==> config.mk <==
export PLATFORM = asap7
export DESIGN_NAME = knn_query_issuer
export DESIGN_NICKNAME = d
export VERILOG_FILES = /design/src/rtl/knn_pkg.sv /design/src/rtl/knn_track_buf.sv /design/src/rtl/knn_query_issuer.sv
export SDC_FILE = /design/constraint.sdc
export NUM_CORES = 1
export LEC_CHECK = 0
export BUFFER_PORTS_ARGS = -buffer_cell BUFx2_ASAP7_75t_R
export CAP_MARGIN = 20
export CORE_AREA = 3 3 35 35.2
export CORNER = BC
export DETAILED_ROUTE_END_ITERATION = 6
export DIE_AREA = 0 0 38 38.2
export PLACE_DENSITY = 0.79
export SYNTH_ARGS = -nofsm -noshare
export SYNTH_HDL_FRONTEND = slang
export SYNTH_SLANG_ARGS = --single-unit
export TNS_END_PERCENT = 5
==> constraint.sdc <==
# times in ps, capacitances in fF
create_clock -name clk -period 330 [get_ports clk]
set_clock_uncertainty 10 [all_clocks]
set_input_delay 66 -clock clk [delete_from_list [all_inputs] [get_ports clk]]
set_output_delay 66 -clock clk [all_outputs]
set_load 1 [all_outputs]
==> src/rtl/knn_pkg.sv <==
// Shared widths and types for the kNN query issuer and its tracking buffer.
package knn_pkg;

    localparam int DATA_W    = 64;
    localparam int NUM_SV    = 8;
    localparam int IDX_W     = 3;
    localparam int TAG_W     = 8;
    localparam int RES_DEPTH = 16;

    typedef logic [IDX_W-1:0] sv_idx_t;

    typedef struct packed {
        logic [TAG_W-1:0] tag;
        sv_idx_t          addr_1st;
        sv_idx_t          addr_2nd;
    } res_entry_t;

endpackage

==> src/rtl/knn_track_buf.sv <==
// Three-pointer circular buffer: alloc reserves a slot with its tag, comp fills
// in the dist_sort result, rd retires the head. Pointer MSB marks wrap.
module knn_track_buf
    import knn_pkg::*;
#(
    parameter int DEPTH = RES_DEPTH
) (
    input  logic             clk,
    input  logic             rst_n,
    input  logic             i_alloc,
    input  logic [TAG_W-1:0] i_alloc_tag,
    input  logic             i_comp,
    input  sv_idx_t          i_comp_a1,
    input  sv_idx_t          i_comp_a2,
    input  logic             i_rd,
    output logic             o_full,
    output logic             o_inflight_nz,
    output logic             o_valid,
    output res_entry_t       o_head
);

    localparam int AW = $clog2(DEPTH);
    localparam int PW = AW + 1;

    logic [PW-1:0] r_alloc;
    logic [PW-1:0] r_comp;
    logic [PW-1:0] r_rd;
    logic [PW-1:0] w_occ;
    logic [PW-1:0] w_infl;
    logic          w_alloc_ok;
    logic          w_comp_ok;
    logic          w_rd_ok;
    res_entry_t    r_mem [DEPTH];

    // Modulo-2^PW subtraction gives correct counts across wrap.
    assign w_occ         = r_alloc - r_rd;
    assign w_infl        = r_alloc - r_comp;
    assign o_full        = (w_occ == PW'(DEPTH));
    assign o_inflight_nz = (w_infl != '0);
    assign o_valid       = (r_comp != r_rd);
    assign o_head        = r_mem[r_rd[AW-1:0]];

    assign w_alloc_ok = i_alloc & ~o_full;
    assign w_comp_ok  = i_comp & o_inflight_nz;
    assign w_rd_ok    = i_rd & o_valid;

    always_ff @(posedge clk or negedge rst_n) begin
        if (!rst_n) begin
            r_alloc <= '0;
            r_comp  <= '0;
            r_rd    <= '0;
            for (int i = 0; i < DEPTH; i++) begin
                r_mem[i] <= '0;
            end
        end else begin
            if (w_alloc_ok) begin
                r_mem[r_alloc[AW-1:0]].tag <= i_alloc_tag;
                r_alloc                    <= r_alloc + PW'(1);
            end
            if (w_comp_ok) begin
                r_mem[r_comp[AW-1:0]].addr_1st <= i_comp_a1;
                r_mem[r_comp[AW-1:0]].addr_2nd <= i_comp_a2;
                r_comp                         <= r_comp + PW'(1);
            end
            if (w_rd_ok) begin
                r_rd <= r_rd + PW'(1);
            end
        end
    end

endmodule

==> src/rtl/knn_query_issuer.sv <==
// Front end for dist_sort: owns the search-vector bank, issues tagged queries
// under credit control and returns results in issue order.
module knn_query_issuer
    import knn_pkg::*;
(
    input  logic                     clk,
    input  logic                     rst_n,
    input  logic                     sv_wr_en,
    input  sv_idx_t                  sv_wr_idx,
    input  logic [DATA_W-1:0]        sv_wr_data,
    output logic                     sv_wr_ready,
    input  logic                     q_valid,
    output logic                     q_ready,
    input  logic [DATA_W-1:0]        q_data,
    input  logic [TAG_W-1:0]         q_tag,
    output logic                     ds_in_valid,
    output logic [DATA_W-1:0]        ds_query,
    output logic [NUM_SV*DATA_W-1:0] ds_search,
    input  logic                     ds_out_valid,
    input  sv_idx_t                  ds_addr_1st,
    input  sv_idx_t                  ds_addr_2nd,
    output logic                     r_valid,
    input  logic                     r_ready,
    output logic [TAG_W-1:0]         r_tag,
    output sv_idx_t                  r_addr_1st,
    output sv_idx_t                  r_addr_2nd,
    output logic                     busy,
    output logic                     err_unexpected
);

    logic              r_run;
    logic              r_ds_valid;
    logic [DATA_W-1:0] r_ds_query;
    logic              r_err;
    logic              w_full;
    logic              w_infl_nz;
    logic              w_fire;
    logic              w_wr_fire;
    res_entry_t        w_head;

    // Handshakes stay closed while reset is held and until the first edge after release.
    assign q_ready     = r_run & ~w_full & ~sv_wr_en;
    assign w_fire      = q_valid & q_ready;
    assign sv_wr_ready = r_run & ~w_infl_nz & ~w_fire;
    assign w_wr_fire   = sv_wr_en & sv_wr_ready;

    assign busy           = w_infl_nz;
    assign err_unexpected = r_err;
    assign ds_in_valid    = r_ds_valid;
    assign ds_query       = r_ds_query;

    assign r_tag      = w_head.tag;
    assign r_addr_1st = w_head.addr_1st;
    assign r_addr_2nd = w_head.addr_2nd;

    for (genvar gi = 0; gi < NUM_SV; gi++) begin : g_bank
        logic [DATA_W-1:0] r_entry;

        always_ff @(posedge clk or negedge rst_n) begin
            if (!rst_n) begin
                r_entry <= '0;
            end else if (w_wr_fire && (sv_wr_idx == sv_idx_t'(gi))) begin
                r_entry <= sv_wr_data;
            end
        end

        assign ds_search[gi*DATA_W +: DATA_W] = r_entry;
    end

    always_ff @(posedge clk or negedge rst_n) begin
        if (!rst_n) begin
            r_run      <= 1'b0;
            r_ds_valid <= 1'b0;
            r_ds_query <= '0;
            r_err      <= 1'b0;
        end else begin
            r_run      <= 1'b1;
            r_ds_valid <= w_fire;
            if (w_fire) begin
                r_ds_query <= q_data;
            end
            // dist_sort cannot be stalled, so a result with no owner is only flagged.
            if (ds_out_valid && !w_infl_nz) begin
                r_err <= 1'b1;
            end
        end
    end

    knn_track_buf #(
        .DEPTH(RES_DEPTH)
    ) u_track_buf (
        .clk          (clk),
        .rst_n        (rst_n),
        .i_alloc      (w_fire),
        .i_alloc_tag  (q_tag),
        .i_comp       (ds_out_valid),
        .i_comp_a1    (ds_addr_1st),
        .i_comp_a2    (ds_addr_2nd),
        .i_rd         (r_ready),
        .o_full       (w_full),
        .o_inflight_nz(w_infl_nz),
        .o_valid      (r_valid),
        .o_head       (w_head)
    );

endmodule

# Yosys cells after proc, flatten, opt, wreduce, memory -nomap -nowiden
# Index checks and enable logic that the tools add are counted.
# word_totals
register_bits	818
input_bits	151
out_inout_bits	596
# classes
addsub	5
order_cmp	5
n_eq_ne	9
n_mux	14
bitwise	16
n_reduce_logical	14
# op_table
operator	n
$bwmux W224	3
$mux W224	2
$demux W14 S4	3
$bmux W14 S4	1
$mux W14	3
$add A5 B1 Y5 const B	3
$ge A5 B5 Y1 const B	3
$not A4 Y5	3
$eq A3 B3 Y1 const B	4
$logic_and A1 B1 Y1	11
$lt A5 B1 Y1 const B	2
$sub A5 B5 Y5	2
$and A1 B1 Y1	9
$eq A3 B2 Y1 const B	2
$mux W6	1
$eq A5 B5 Y1 const B	1
$ne A5 B5 Y1	1
$reduce_bool A5 Y1	1
$not A1 Y1	4
$eq A3 B1 Y1 const B	1
$logic_not A3 Y1	1
$mux W3	1
$logic_not A1 Y1	1

# Longest topological paths before layout
# Gate-level depths: netlist of the first run.
# depth
depth_word	11
mapped_depth	9
depth_no_buf	5

# By module
# Synthesis of the first run repeated with hierarchy kept, for this count alone.
# unflattened
cells_unflattened	3807
hier_area_um2	554.375
# by_module_without_submodules
module	instances	cells_per_inst	area_per_inst_um2
knn_query_issuer	1	2464	361.278
knn_track_buf	1	1343	193.098

# Worst setup path before layout of the first run
# OpenSTA, ideal clock, no wires.
# synth_timing
path_kind	reg2out
start	register u_track_buf.r_alloc[2]
end	output sv_wr_ready
t_arrival_ps	197.3
setup_slack_ps	56.7
path_stages_with_launch	8
path_buffers	2
cell_sequence	DFFASRHQNx1 -> BUFx3 -> XNOR2x2 -> AND5x1 -> NOR2x1 -> BUFx3 -> OR3x1 -> INVx1
# synth_via
elab_chain_len	8
# synth_lines
item	line_no	rtl
start, declared	knn_track_buf.sv:25	logic [PW-1:0] r_alloc;
start signal, assigned	knn_track_buf.sv:58	r_alloc <= r_alloc + PW'(1);
$sub A5 B5 Y5	knn_track_buf.sv:36	assign w_occ = r_alloc - r_rd;
$eq A5 B5 Y1	knn_track_buf.sv:38	assign o_full = (w_occ == PW'(DEPTH));
$not A1 Y1	knn_query_issuer.sv:42	assign q_ready = r_run & ~w_full & ~sv_wr_en;
$and A1 B1 Y1 (2 in a row)	knn_query_issuer.sv:42	
$and A1 B1 Y1	knn_query_issuer.sv:43	assign w_fire = q_valid & q_ready;
$not A1 Y1	knn_query_issuer.sv:44	assign sv_wr_ready = r_run & ~w_infl_nz & ~w_fire;
$and A1 B1 Y1 *	knn_query_issuer.sv:44	
end, declared	knn_query_issuer.sv:11	output logic sv_wr_ready,
# Every way passes the cells marked *; elsewhere a longest branch is shown, timed or not.

# Final worst setup path of the first run
# layout_timing
start	register u_track_buf.r_rd[1]
end	output r_tag[3]
# layout_via
elab_chain_len	4
# layout_lines
item	line_no	rtl
start, declared	knn_track_buf.sv:27	logic [PW-1:0] r_rd;
start signal, assigned	knn_track_buf.sv:66	r_rd <= r_rd + PW'(1);
$not A4 Y5 (not written as such)	knn_track_buf.sv:41	assign o_head = r_mem[r_rd[AW-1:0]];
$bmux W14 S4	knn_track_buf.sv:41	
$mux W14 (not written as such) (2 in a row)	knn_track_buf.sv:41	
end, declared	knn_query_issuer.sv:24	output logic [TAG_W-1:0] r_tag,
# Every way passes these cells. The select of a mux whose other input is x is not followed.

==> flow_summary.ini, run 1 <==
[run_status]
status = complete, but fails checks
violations = negative setup slack

[synthesis]
synthTopCellsByArea = DFFASRHQNx1 56%, NAND2x1 10%, OA21x2 9.8%, INVx1 5.4%, AO21x1 4.7%
ys_warn_count = 1
synth_cells = 3779
synth_cell_type_count = 30
synthMostInstantiatedCell = DFFASRHQNx1
ys.flop_type = DFFASRHQNx1
syn_area_sq_um = 557
synth_common_cells = 818 x DFFASRHQNx1, 690 x INVx1, 667 x NAND2x1
synth_top_area_share = 0.557
synth.ff_latch_count = 818
seq_area_frac_synth = 0.557
synth_area_leader_cell = DFFASRHQNx1
async_flop_share = 1.00
avgSynthCellArea_sq_um = 0.147

[detailed_routing]
initialDrtViolationCount = 1196
vias = 41362
drcViolationCount = 0
routed_via_density = 7.14
ant_nets = 0
drt-total-wl_mm = 16.6
dr.pass1.iters = 4
wire_per_inst_um = 2.87

[setup_path]
worstReg2RegEnd = g_bank[2].r_entry[10]
crit_chain = BUFx3 -> BUFx12f -> NAND2x1 -> OA211x2 -> OA33x2 -> AND2x2 -> BUFx2
crit_buf_inv = 3
arrival_ps = 278
crit_path_start = u_track_buf.r_rd[1]
crit_fanout = 24
cp.depth = 7
r2r_start = u_track_buf.r_alloc[4]
endpoint = r_tag[3]
r2r_cells = 6
critPathCaptureType = output pin
cp-start-kind = flip-flop
crit_family = compound AO/OA/AOI/OAI gates
reg2reg_setup_slack_ps = 23
crit_path_top_delay_cell = DFFASRHQNx1
cp_data_required_time_ps = 254
slowest_delay_ps = 52
path_class = reg -> out

[pwr]
peakVddDrop_mv = 10.6
power_density_nw_per_um2 = 23500
power_leakage_nw = 399

[die]
die_h_um = 38.2
die_w_um = 38
start_util = 0.547
pin_count = 747
dieArea_sq_um = 1450
fp-row-count = 118
core_area_sq_um = 1020

[finish]
synthToLayoutAreaGrowth_pct = 22.4
diodes = 0
utilization = 0.669
nets = 5612
n_fill_cell = 4998
layout-drive-gt1-share = 0.333

[sta]
slew_headroom = 0.242
hold_viol = 0
min_period_over_period = 1.07
setup_viol = 18
timing.final.ws_setup_ps = -23.9
worst_slew_pin_slew_ps = 242
fmax_ghz = 2.83
final.setup.tns_ps = -361
layout_min_cycle_time_ps = 354
rsz0062_at_grt = yes
drv_slew = 0

[worst_hold_path]
hp-class = in -> reg

[placed_design]
gp_congestion = 0.602
dp_hpwl_mm = 12.4
port-buffer-count = 746

[clocking]
clk_pin_slew_ps = 17
clock_latency_ps = 80
clock_sinks = 818
cts_tree = built
root_buffer = BUFx8
cts_buffers = 43
cts_buffer_depth = 3
h-tree-depth = 2

[global_routing]
grt_pass1_vias = 36046
grt_max_degree = 110
grt_overflow = 0
grt_pass1_wl_mm = 23.6
grt_use_total = 0.132

[job]
max_cap_violations = 0
worst min-delay path by stage:
stage	startpoint	endpoint	slack, ps	cells past startpoint
floorplan	err_unexpected	err_unexpected	26	1
global placement	err_unexpected	err_unexpected	27	1
detailed placement	u_track_buf.r_mem[193]	u_track_buf.r_mem[193]	28	1
CTS	sv_wr_data[40]	g_bank[1].r_entry[40]	0.4	2
global route	sv_wr_data[54]	g_bank[6].r_entry[54]	1	2
finish	sv_wr_data[48]	g_bank[6].r_entry[48]	5	2
per-stage QoR:
| step | instances | area, sq um | power (W) | setup slack (ps) | hold slack, ps |
|---|---|---|---|---|---|
| 6_report | 5791 | 682 | 0.0160 | -23.9 | 4.98 |
| 5_1_grt | 5791 | 682 | 0.0165 | -35.5 | 1.06 |
| 3_3_place_gp | 5499 | 645 | 0.0130 | 36.4 | 27.3 |
| 2_1_floorplan | 4597 | 593 | 0.0111 | 56.7 | 25.8 |
| 4_1_cts | 5789 | 681 | 0.0160 | -30.0 | 0.370 |
| 3_5_place_dp | 5499 | 645 | 0.0130 | 34.6 | 28.2 |
routing by layer:
layer  GRT usage  wire length, um
M7             0                0
M6             0                1
M5        0.0439              913
M4        0.0742             3160
M3         0.260             7850
M2         0.272             4700
cells in the final DEF, fill, tap and decap left out, types with 4 or more instances in the layout:
cell type and n:
AND2x2 17, AND3x1 61, AND4x1 17, AND5x1 5, AO21x1 302, AO33x2 7, BUFx12 6, BUFx12f 6
BUFx16f 40, BUFx2 934, BUFx3 70, BUFx6f 43, BUFx8 14, DFFASRHQNx1 818, INVx1 689, INVx3 5
INVx4 8, INVx5 4, NAND2x1 667, NAND3x1 6, NOR2x1 211, OA211x2 76, OA21x2 532, OA33x2 10
OAI21x1 41, OR3x1 12, OR3x4 4, OR4x1 5, OR5x1 6, TIEHIx1 819, XNOR2x2 13, XOR2x2 18
layout make-up:
cell class                      count  area (sq um)  share of cell area
Sequential cell                   818           310               0.455
Multi-Input combinational cell   2030           194               0.285
Timing Repair Buffer             1059          84.3               0.124
Tie cell                          819          35.8              0.0525
Inverter                          690          30.2              0.0443
Clock buffer                       60          16.1              0.0237
Tap cell                          296          8.63              0.0127
Clock inverter                     19          2.23             0.00327
where the power goes:
group	switching [W]	internal (W)
combinational	0.00298	0.00359
sequential	0.00106	0.00564
clock	0.00137	0.00142
flip-flops by register name, indices dropped and copies added (netlist names):
| signal | flops |
|---|---|
| ds_in_valid | 1 |
| u_track_buf.r_alloc | 5 |
| r_run | 1 |
| g_bank.r_entry | 512 |
| err_unexpected | 1 |
| u_track_buf.r_comp | 5 |
| ds_query | 64 |
| u_track_buf.r_mem | 224 |
| u_track_buf.r_rd | 5 |
kinds of logic (layout without fill, tap and decap cells):
kind of cell           after synthesis  after routing  synth area share
other                                1            819         0.0000786
buffers and inverters              930           1828            0.0956
AND/OR/NAND/NOR                   1025           1025             0.163
AO/OA/AOI/OAI                      974            974             0.175
XOR/XNOR                            31             31           0.00893
flip-flops                         818            818             0.557
repair_timing:
| action | CTS | global route |
|---|---|---|
| hold buffers | 188 | 1 |
| pin swaps | 4 | 13 |
| setup buffers | 16 | 1 |
| setup endpoints to repair | 18 | 18 |
| endpoints found under the hold margin | 475 | 1 |
| gates cloned | 7 | 0 |
| gates resized for setup | 44 | 7 |
No activity file was read; power rests on OpenSTA's default activity.
==> inputs of run 2 (changes only) <==
--- a/config.mk
+++ b/config.mk
@@ -11,6 +11,7 @@
 export CORNER = BC
 export DETAILED_ROUTE_END_ITERATION = 6
 export DIE_AREA = 0 0 38 38.2
+export MAX_ROUTING_LAYER = M5
 export PLACE_DENSITY = 0.79
 export SYNTH_ARGS = -nofsm -noshare
 export SYNTH_HDL_FRONTEND = slang
==> run 2 against run 1 <==
Against the previous run: the run still ends with negative setup slack unresolved; design area down 0.18%; routed wire length up 0.25%; critical path depth unchanged; largest power group unchanged; sequential power about the same; clock-buffer cell count down 1.
==> flow_summary.ini, run 2 (synthesis results as in run 1) <==
[sta]
timing.final.ws_setup_ps = -25.8
hold_viol = 0
drv_slew = 0
min_period_over_period = 1.08
final.setup.tns_ps = -383
rsz0062_at_grt = yes
worst_slew_pin_slew_ps = 235
whs_ps = 6.03
fmax_ghz = 2.81
slew_headroom = 0.264
setup_viol = 19
layout_min_cycle_time_ps = 356

[clocking]
clock_sinks = 818
h-tree-depth = 2
cts_buffer_depth = 3
clk_pin_slew_ps = 18
cts_buffers = 42
root_buffer = BUFx8
cts_tree = built
clock_latency_ps = 78

[detailed_routing]
drcViolationCount = 0
drt-total-wl_mm = 16.7
dr.pass1.iters = 5
wire_per_inst_um = 2.88
ant_nets = 0
vias = 41216
initialDrtViolationCount = 1178
routed_via_density = 7.13

[finish]
top_register = g_bank.r_entry
nets = 5606
largest_register_ffs = 512
layout_commonest_cell = BUFx2
layout-drive-gt1-share = 0.332
diodes = 0
final_cell_mix = 921 x BUFx2, 819 x TIEHIx1, 818 x DFFASRHQNx1
final_cells = 5779
synthToLayoutAreaGrowth_pct = 22.2

[placed_design]
dp_worst_setup_slack_ps = 36.8
dp_hpwl_mm = 12.4
dp.cells = 5494
gp_congestion = 0.664
port-buffer-count = 746

[setup_path]
r2r_cells = 8
r2r_start = u_track_buf.r_rd[2]
worstReg2RegEnd = ds_query[52]
crit_buf_inv = 3
arrival_ps = 280
reg2reg_setup_slack_ps = -1
cp_data_required_time_ps = 254
cp-start-kind = flip-flop
crit_path_top_delay_cell = DFFASRHQNx1
path_class = reg -> out
crit_chain = BUFx6f -> BUFx6f -> NAND2x1 -> OA211x2 -> OA33x2 -> AND2x2 -> BUFx2
crit_fanout = 24
crit_family = compound AO/OA/AOI/OAI gates
crit_top_cell = BUFx6f
critPathCaptureType = output pin
slowest_delay_ps = 55

[global_routing]
grt_pass1_wl_mm = 23.6
grt_use_total = 0.172
grt_max_degree = 88
grt_overflow = 0
grt_pass1_vias = 35896

[pwr]
peakVddDrop_mv = 12.0
seqPwrFrac = 0.418
power_leakage_nw = 397
switching_power_w = 0.00539
sw_frac_of_total = 0.336
power_density_nw_per_um2 = 23600
power.internal_w = 0.0106
pwr-share-clk = 0.170
pwr-share-comb = 0.412

[die]
die_w_um = 38
dieArea_sq_um = 1450
core_area_sq_um = 1020
die_h_um = 38.2
start_util = 0.547
fp-row-count = 118
pin_count = 747

[job]
max_cap_violations = 0

[worst_hold_path]
min_to = g_bank[6].r_entry[52]
min_from = sv_wr_data[52]
hold_path_depth = 2
hp-class = in -> reg

[run_status]
violations = negative setup slack
status = complete, but fails checks
run 2: worst max path at each step:
stage / slack, ps / end / from / depth (start not counted)
after floorplan: 57 / sv_wr_ready / u_track_buf.r_alloc[2] / 7
after global placement: 38 / r_addr_1st[1] / u_track_buf.r_rd[1] / 6
after detailed placement: 37 / r_addr_2nd[0] / u_track_buf.r_rd[1] / 6
after CTS: -28 / r_tag[4] / u_track_buf.r_rd[1] / 7
after global routing: -35 / r_addr_1st[0] / u_track_buf.r_rd[1] / 6
final: -26 / r_tag[5] / u_track_buf.r_rd[1] / 7
run 2: power by group through the flow:
stage	combinational [W]	sequential [W]	clock (W)
after floorplan	0.00446	0.00660	0
after global placement	0.00619	0.00677	0
after detailed placement	0.00627	0.00676	0
after CTS	0.00660	0.00668	0.00272
after global routing	0.00691	0.00675	0.00282
final	0.00661	0.00670	0.00272
run 2: what timing repair did:
item                                   in CTS  in global routing
setup endpoints to repair                  18                 18
endpoints found under the hold margin     415                  1
pin swaps                                   8                  1
setup buffers                              22                  0
hold buffers                              180                  1
gates resized for setup                    54                  8
cloned                                      9                  1
run 2: area by class of cell:
cell class / instances / area [sq um]
repair buffers: 1054 / 83.5
clock buffers: 59 / 16.0
well taps: 296 / 8.63
clock inverters: 13 / 1.90
flip-flops and latches: 818 / 310
tie cells: 819 / 35.8
inverters: 690 / 30.2
fillers: 5068 / 338
multi-input cells: 2030 / 194
run 2: per-layer routing:
metal | track usage | vias up | wire (um)
M7 | - | - | 0
M6 | - | 0 | 0
M5 | 0.0350 | 0 | 740
M4 | 0.0707 | 521 | 3000
M3 | 0.267 | 3624 | 8070
M2 | 0.276 | 22827 | 4850
M1 | - | 14244 | -
run 2: through the flow:
| step | total power [W] | cell area, sq um | utilization |
|---|---|---|---|
| finish | 0.0160 | 680 | 0.668 |
| global route | 0.0165 | 680 | 0.668 |
| CTS | 0.0160 | 680 | 0.668 |
| detailed placement | 0.0130 | 644 | 0.632 |
| global placement | 0.0130 | 644 | 0.632 |
| floorplan | 0.0111 | 593 | - |
==> inputs of run 3 (changes only) <==
--- a/config.mk
+++ b/config.mk
@@ -12,7 +12,8 @@
 export DETAILED_ROUTE_END_ITERATION = 6
 export DIE_AREA = 0 0 38 38.2
 export MAX_ROUTING_LAYER = M5
-export PLACE_DENSITY = 0.79
+export PLACE_DENSITY = 0.8
+export SKIP_CTS_REPAIR_TIMING = 1
 export SYNTH_ARGS = -nofsm -noshare
 export SYNTH_HDL_FRONTEND = slang
 export SYNTH_SLANG_ARGS = --single-unit
==> run 3 against run 2 <==
Against the previous run: the flow still finishes with violations (negative setup slack); sequential cell count stayed put; sequential share of layout area barely moved; critical path depth stayed put; clock power about the same; combinational power shrank 0.8%; largest power group unchanged; global-route usage down 0.55 points; highest routed layer unchanged; clock-buffer cell count fell by 1; sequential power about the same; via count fell by 0.20%; fmax decreased by 0.30%; non-clock buffer count increased by 20; final cell count is 0.38% higher.
==> flow_summary.ini, run 3 (synthesis results as in run 1) <==
[sta]
slew_headroom = 0.246
rsz0062_at_grt = yes
setup_viol = 17
fmax_ghz = 2.80
min_period_over_period = 1.08
hold_viol = 0
worst_slew_pin_slew_ps = 241
timing.final.ws_setup_ps = -26.9
whs_ps = 5.73
layout_min_cycle_time_ps = 357
drv_slew = 0
final.setup.tns_ps = -382

[finish]
n_fill_cell = 5021
nets = 5626
utilization = 0.669
layout-drive-gt1-share = 0.335
final_cell_mix = 926 x BUFx2, 819 x TIEHIx1, 818 x DFFASRHQNx1
final_cells = 5801
finalInstanceArea_sq_um = 681
synthToLayoutAreaGrowth_pct = 22.3
diodes = 0
largest_register_ffs = 512
top_register = g_bank.r_entry
layout_commonest_cell = BUFx2

[global_routing]
grt_pass1_wl_mm = 22.8
grt_overflow = 0
grt_pass1_vias = 34249
grt_use_total = 0.166
grt_max_degree = 100

[placed_design]
post_dp_cell_area_sq_um = 645
port-buffer-count = 746
gp_congestion = 0.657
dp_hpwl_mm = 12.5
dp.cells = 5510

[worst_hold_path]
hp-class = in -> reg
min_from = sv_wr_data[45]

[setup_path]
crit_top_cell = AO21x1
r2r_start = u_track_buf.r_rd[0]
crit_path_start = u_track_buf.r_rd[0]
crit_path_top_delay_cell = DFFASRHQNx1
critPathCaptureType = output pin
crit_fanout = 14
crit_chain = BUFx6f -> BUFx4 -> OA211x2 -> AO21x1 -> OA21x2 -> AO21x1 -> BUFx2
path_class = reg -> out
cp_data_required_time_ps = 254
crit_buf_inv = 3
crit_family = compound AO/OA/AOI/OAI gates
slowest_delay_ps = 55
arrival_ps = 281
cp-start-kind = flip-flop

[die]
dieArea_sq_um = 1450
core_area_sq_um = 1020
die_h_um = 38.2
fp-row-count = 118
die_w_um = 38
start_util = 0.547
pin_count = 747

[clocking]
h-tree-depth = 2
cts_tree = built
clock_latency_ps = 78
cts_buffer_depth = 3
cts_buffers = 42
clock_sinks = 818
root_buffer = BUFx8
clk_pin_slew_ps = 20

[pwr]
power_density_nw_per_um2 = 23400
power_leakage_nw = 398
peakVddDrop_mv = 11.4

[detailed_routing]
initialDrtViolationCount = 975
ant_nets = 0
vias = 41135
dr.pass1.iters = 5
drcViolationCount = 0
routed_via_density = 7.09
wire_per_inst_um = 2.86
drt-total-wl_mm = 16.6

[job]
max_cap_violations = 0

[run_status]
status = complete, but fails checks
violations = negative setup slack
==> run 3: worst reg2reg max path: cells and delay by family, from the launching register on <==
family / cells / stage delay, ps
flops: 1 / 55
compound gates: 1 / 17
buf+inv: 3 / 61
xor+xnor: 1 / 24
simple gates: 3 / 141
==> run 3: cell type report <==
class | count | area, sq um | area share
sequential | 818 | 310 | 0.455
tie | 819 | 35.8 | 0.0526
inverter | 690 | 30.2 | 0.0444
tap | 296 | 8.63 | 0.0127
clock inverter | 16 | 1.82 | 0.00268
clock buffer | 58 | 15.6 | 0.0229
timing repair buffer | 1074 | 84.5 | 0.124
multi-input combinational | 2030 | 194 | 0.285
==> run 3: per-layer routing <==
metal | global-route usage | part of all wire | up-vias | wire length [um]
M1 | - | - | 14286 | -
M2 | 0.268 | 0.29 | 22615 | 4780
M3 | 0.255 | 0.48 | 3699 | 8020
M4 | 0.0711 | 0.18 | 535 | 3060
M5 | 0.0342 | 0.045 | 0 | 745
M6 | - | 0 | 0 | 0
M7 | - | 0 | - | 0
==> run 3: final timing paths <==
kind	endpoint	slack, ps	cells past startpoint
setup / recovery	r_tag[1]	-27	7
hold / removal	g_bank[2].r_entry[45]	6	2
setup reg to reg	ds_query[23]	6	8
hold reg to reg	u_track_buf.r_mem[81]	28	1
max in group asynchronous	g_bank[1].r_entry[9]	173	4
min in group asynchronous	u_track_buf.r_mem[36]	10	3
==> run 3: power by group <==
group	leakage (nW)	total (W)	internal (W)	switching (W)
logic	279	0.00656	0.00359	0.00297
clock network	16.6	0.00269	0.00136	0.00133
registers	102	0.00670	0.00564	0.00106
total	398	0.0160	0.0106	0.00536
==> run 3: metrics by stage <==
stage	total power, W	setup slack (ps)
floorplan	0.0111	56.7
global placement	0.0130	34.5
detailed placement	0.0130	32.3
CTS	0.0157	-53.2
global route	0.0164	-38.2
finish	0.0160	-26.9
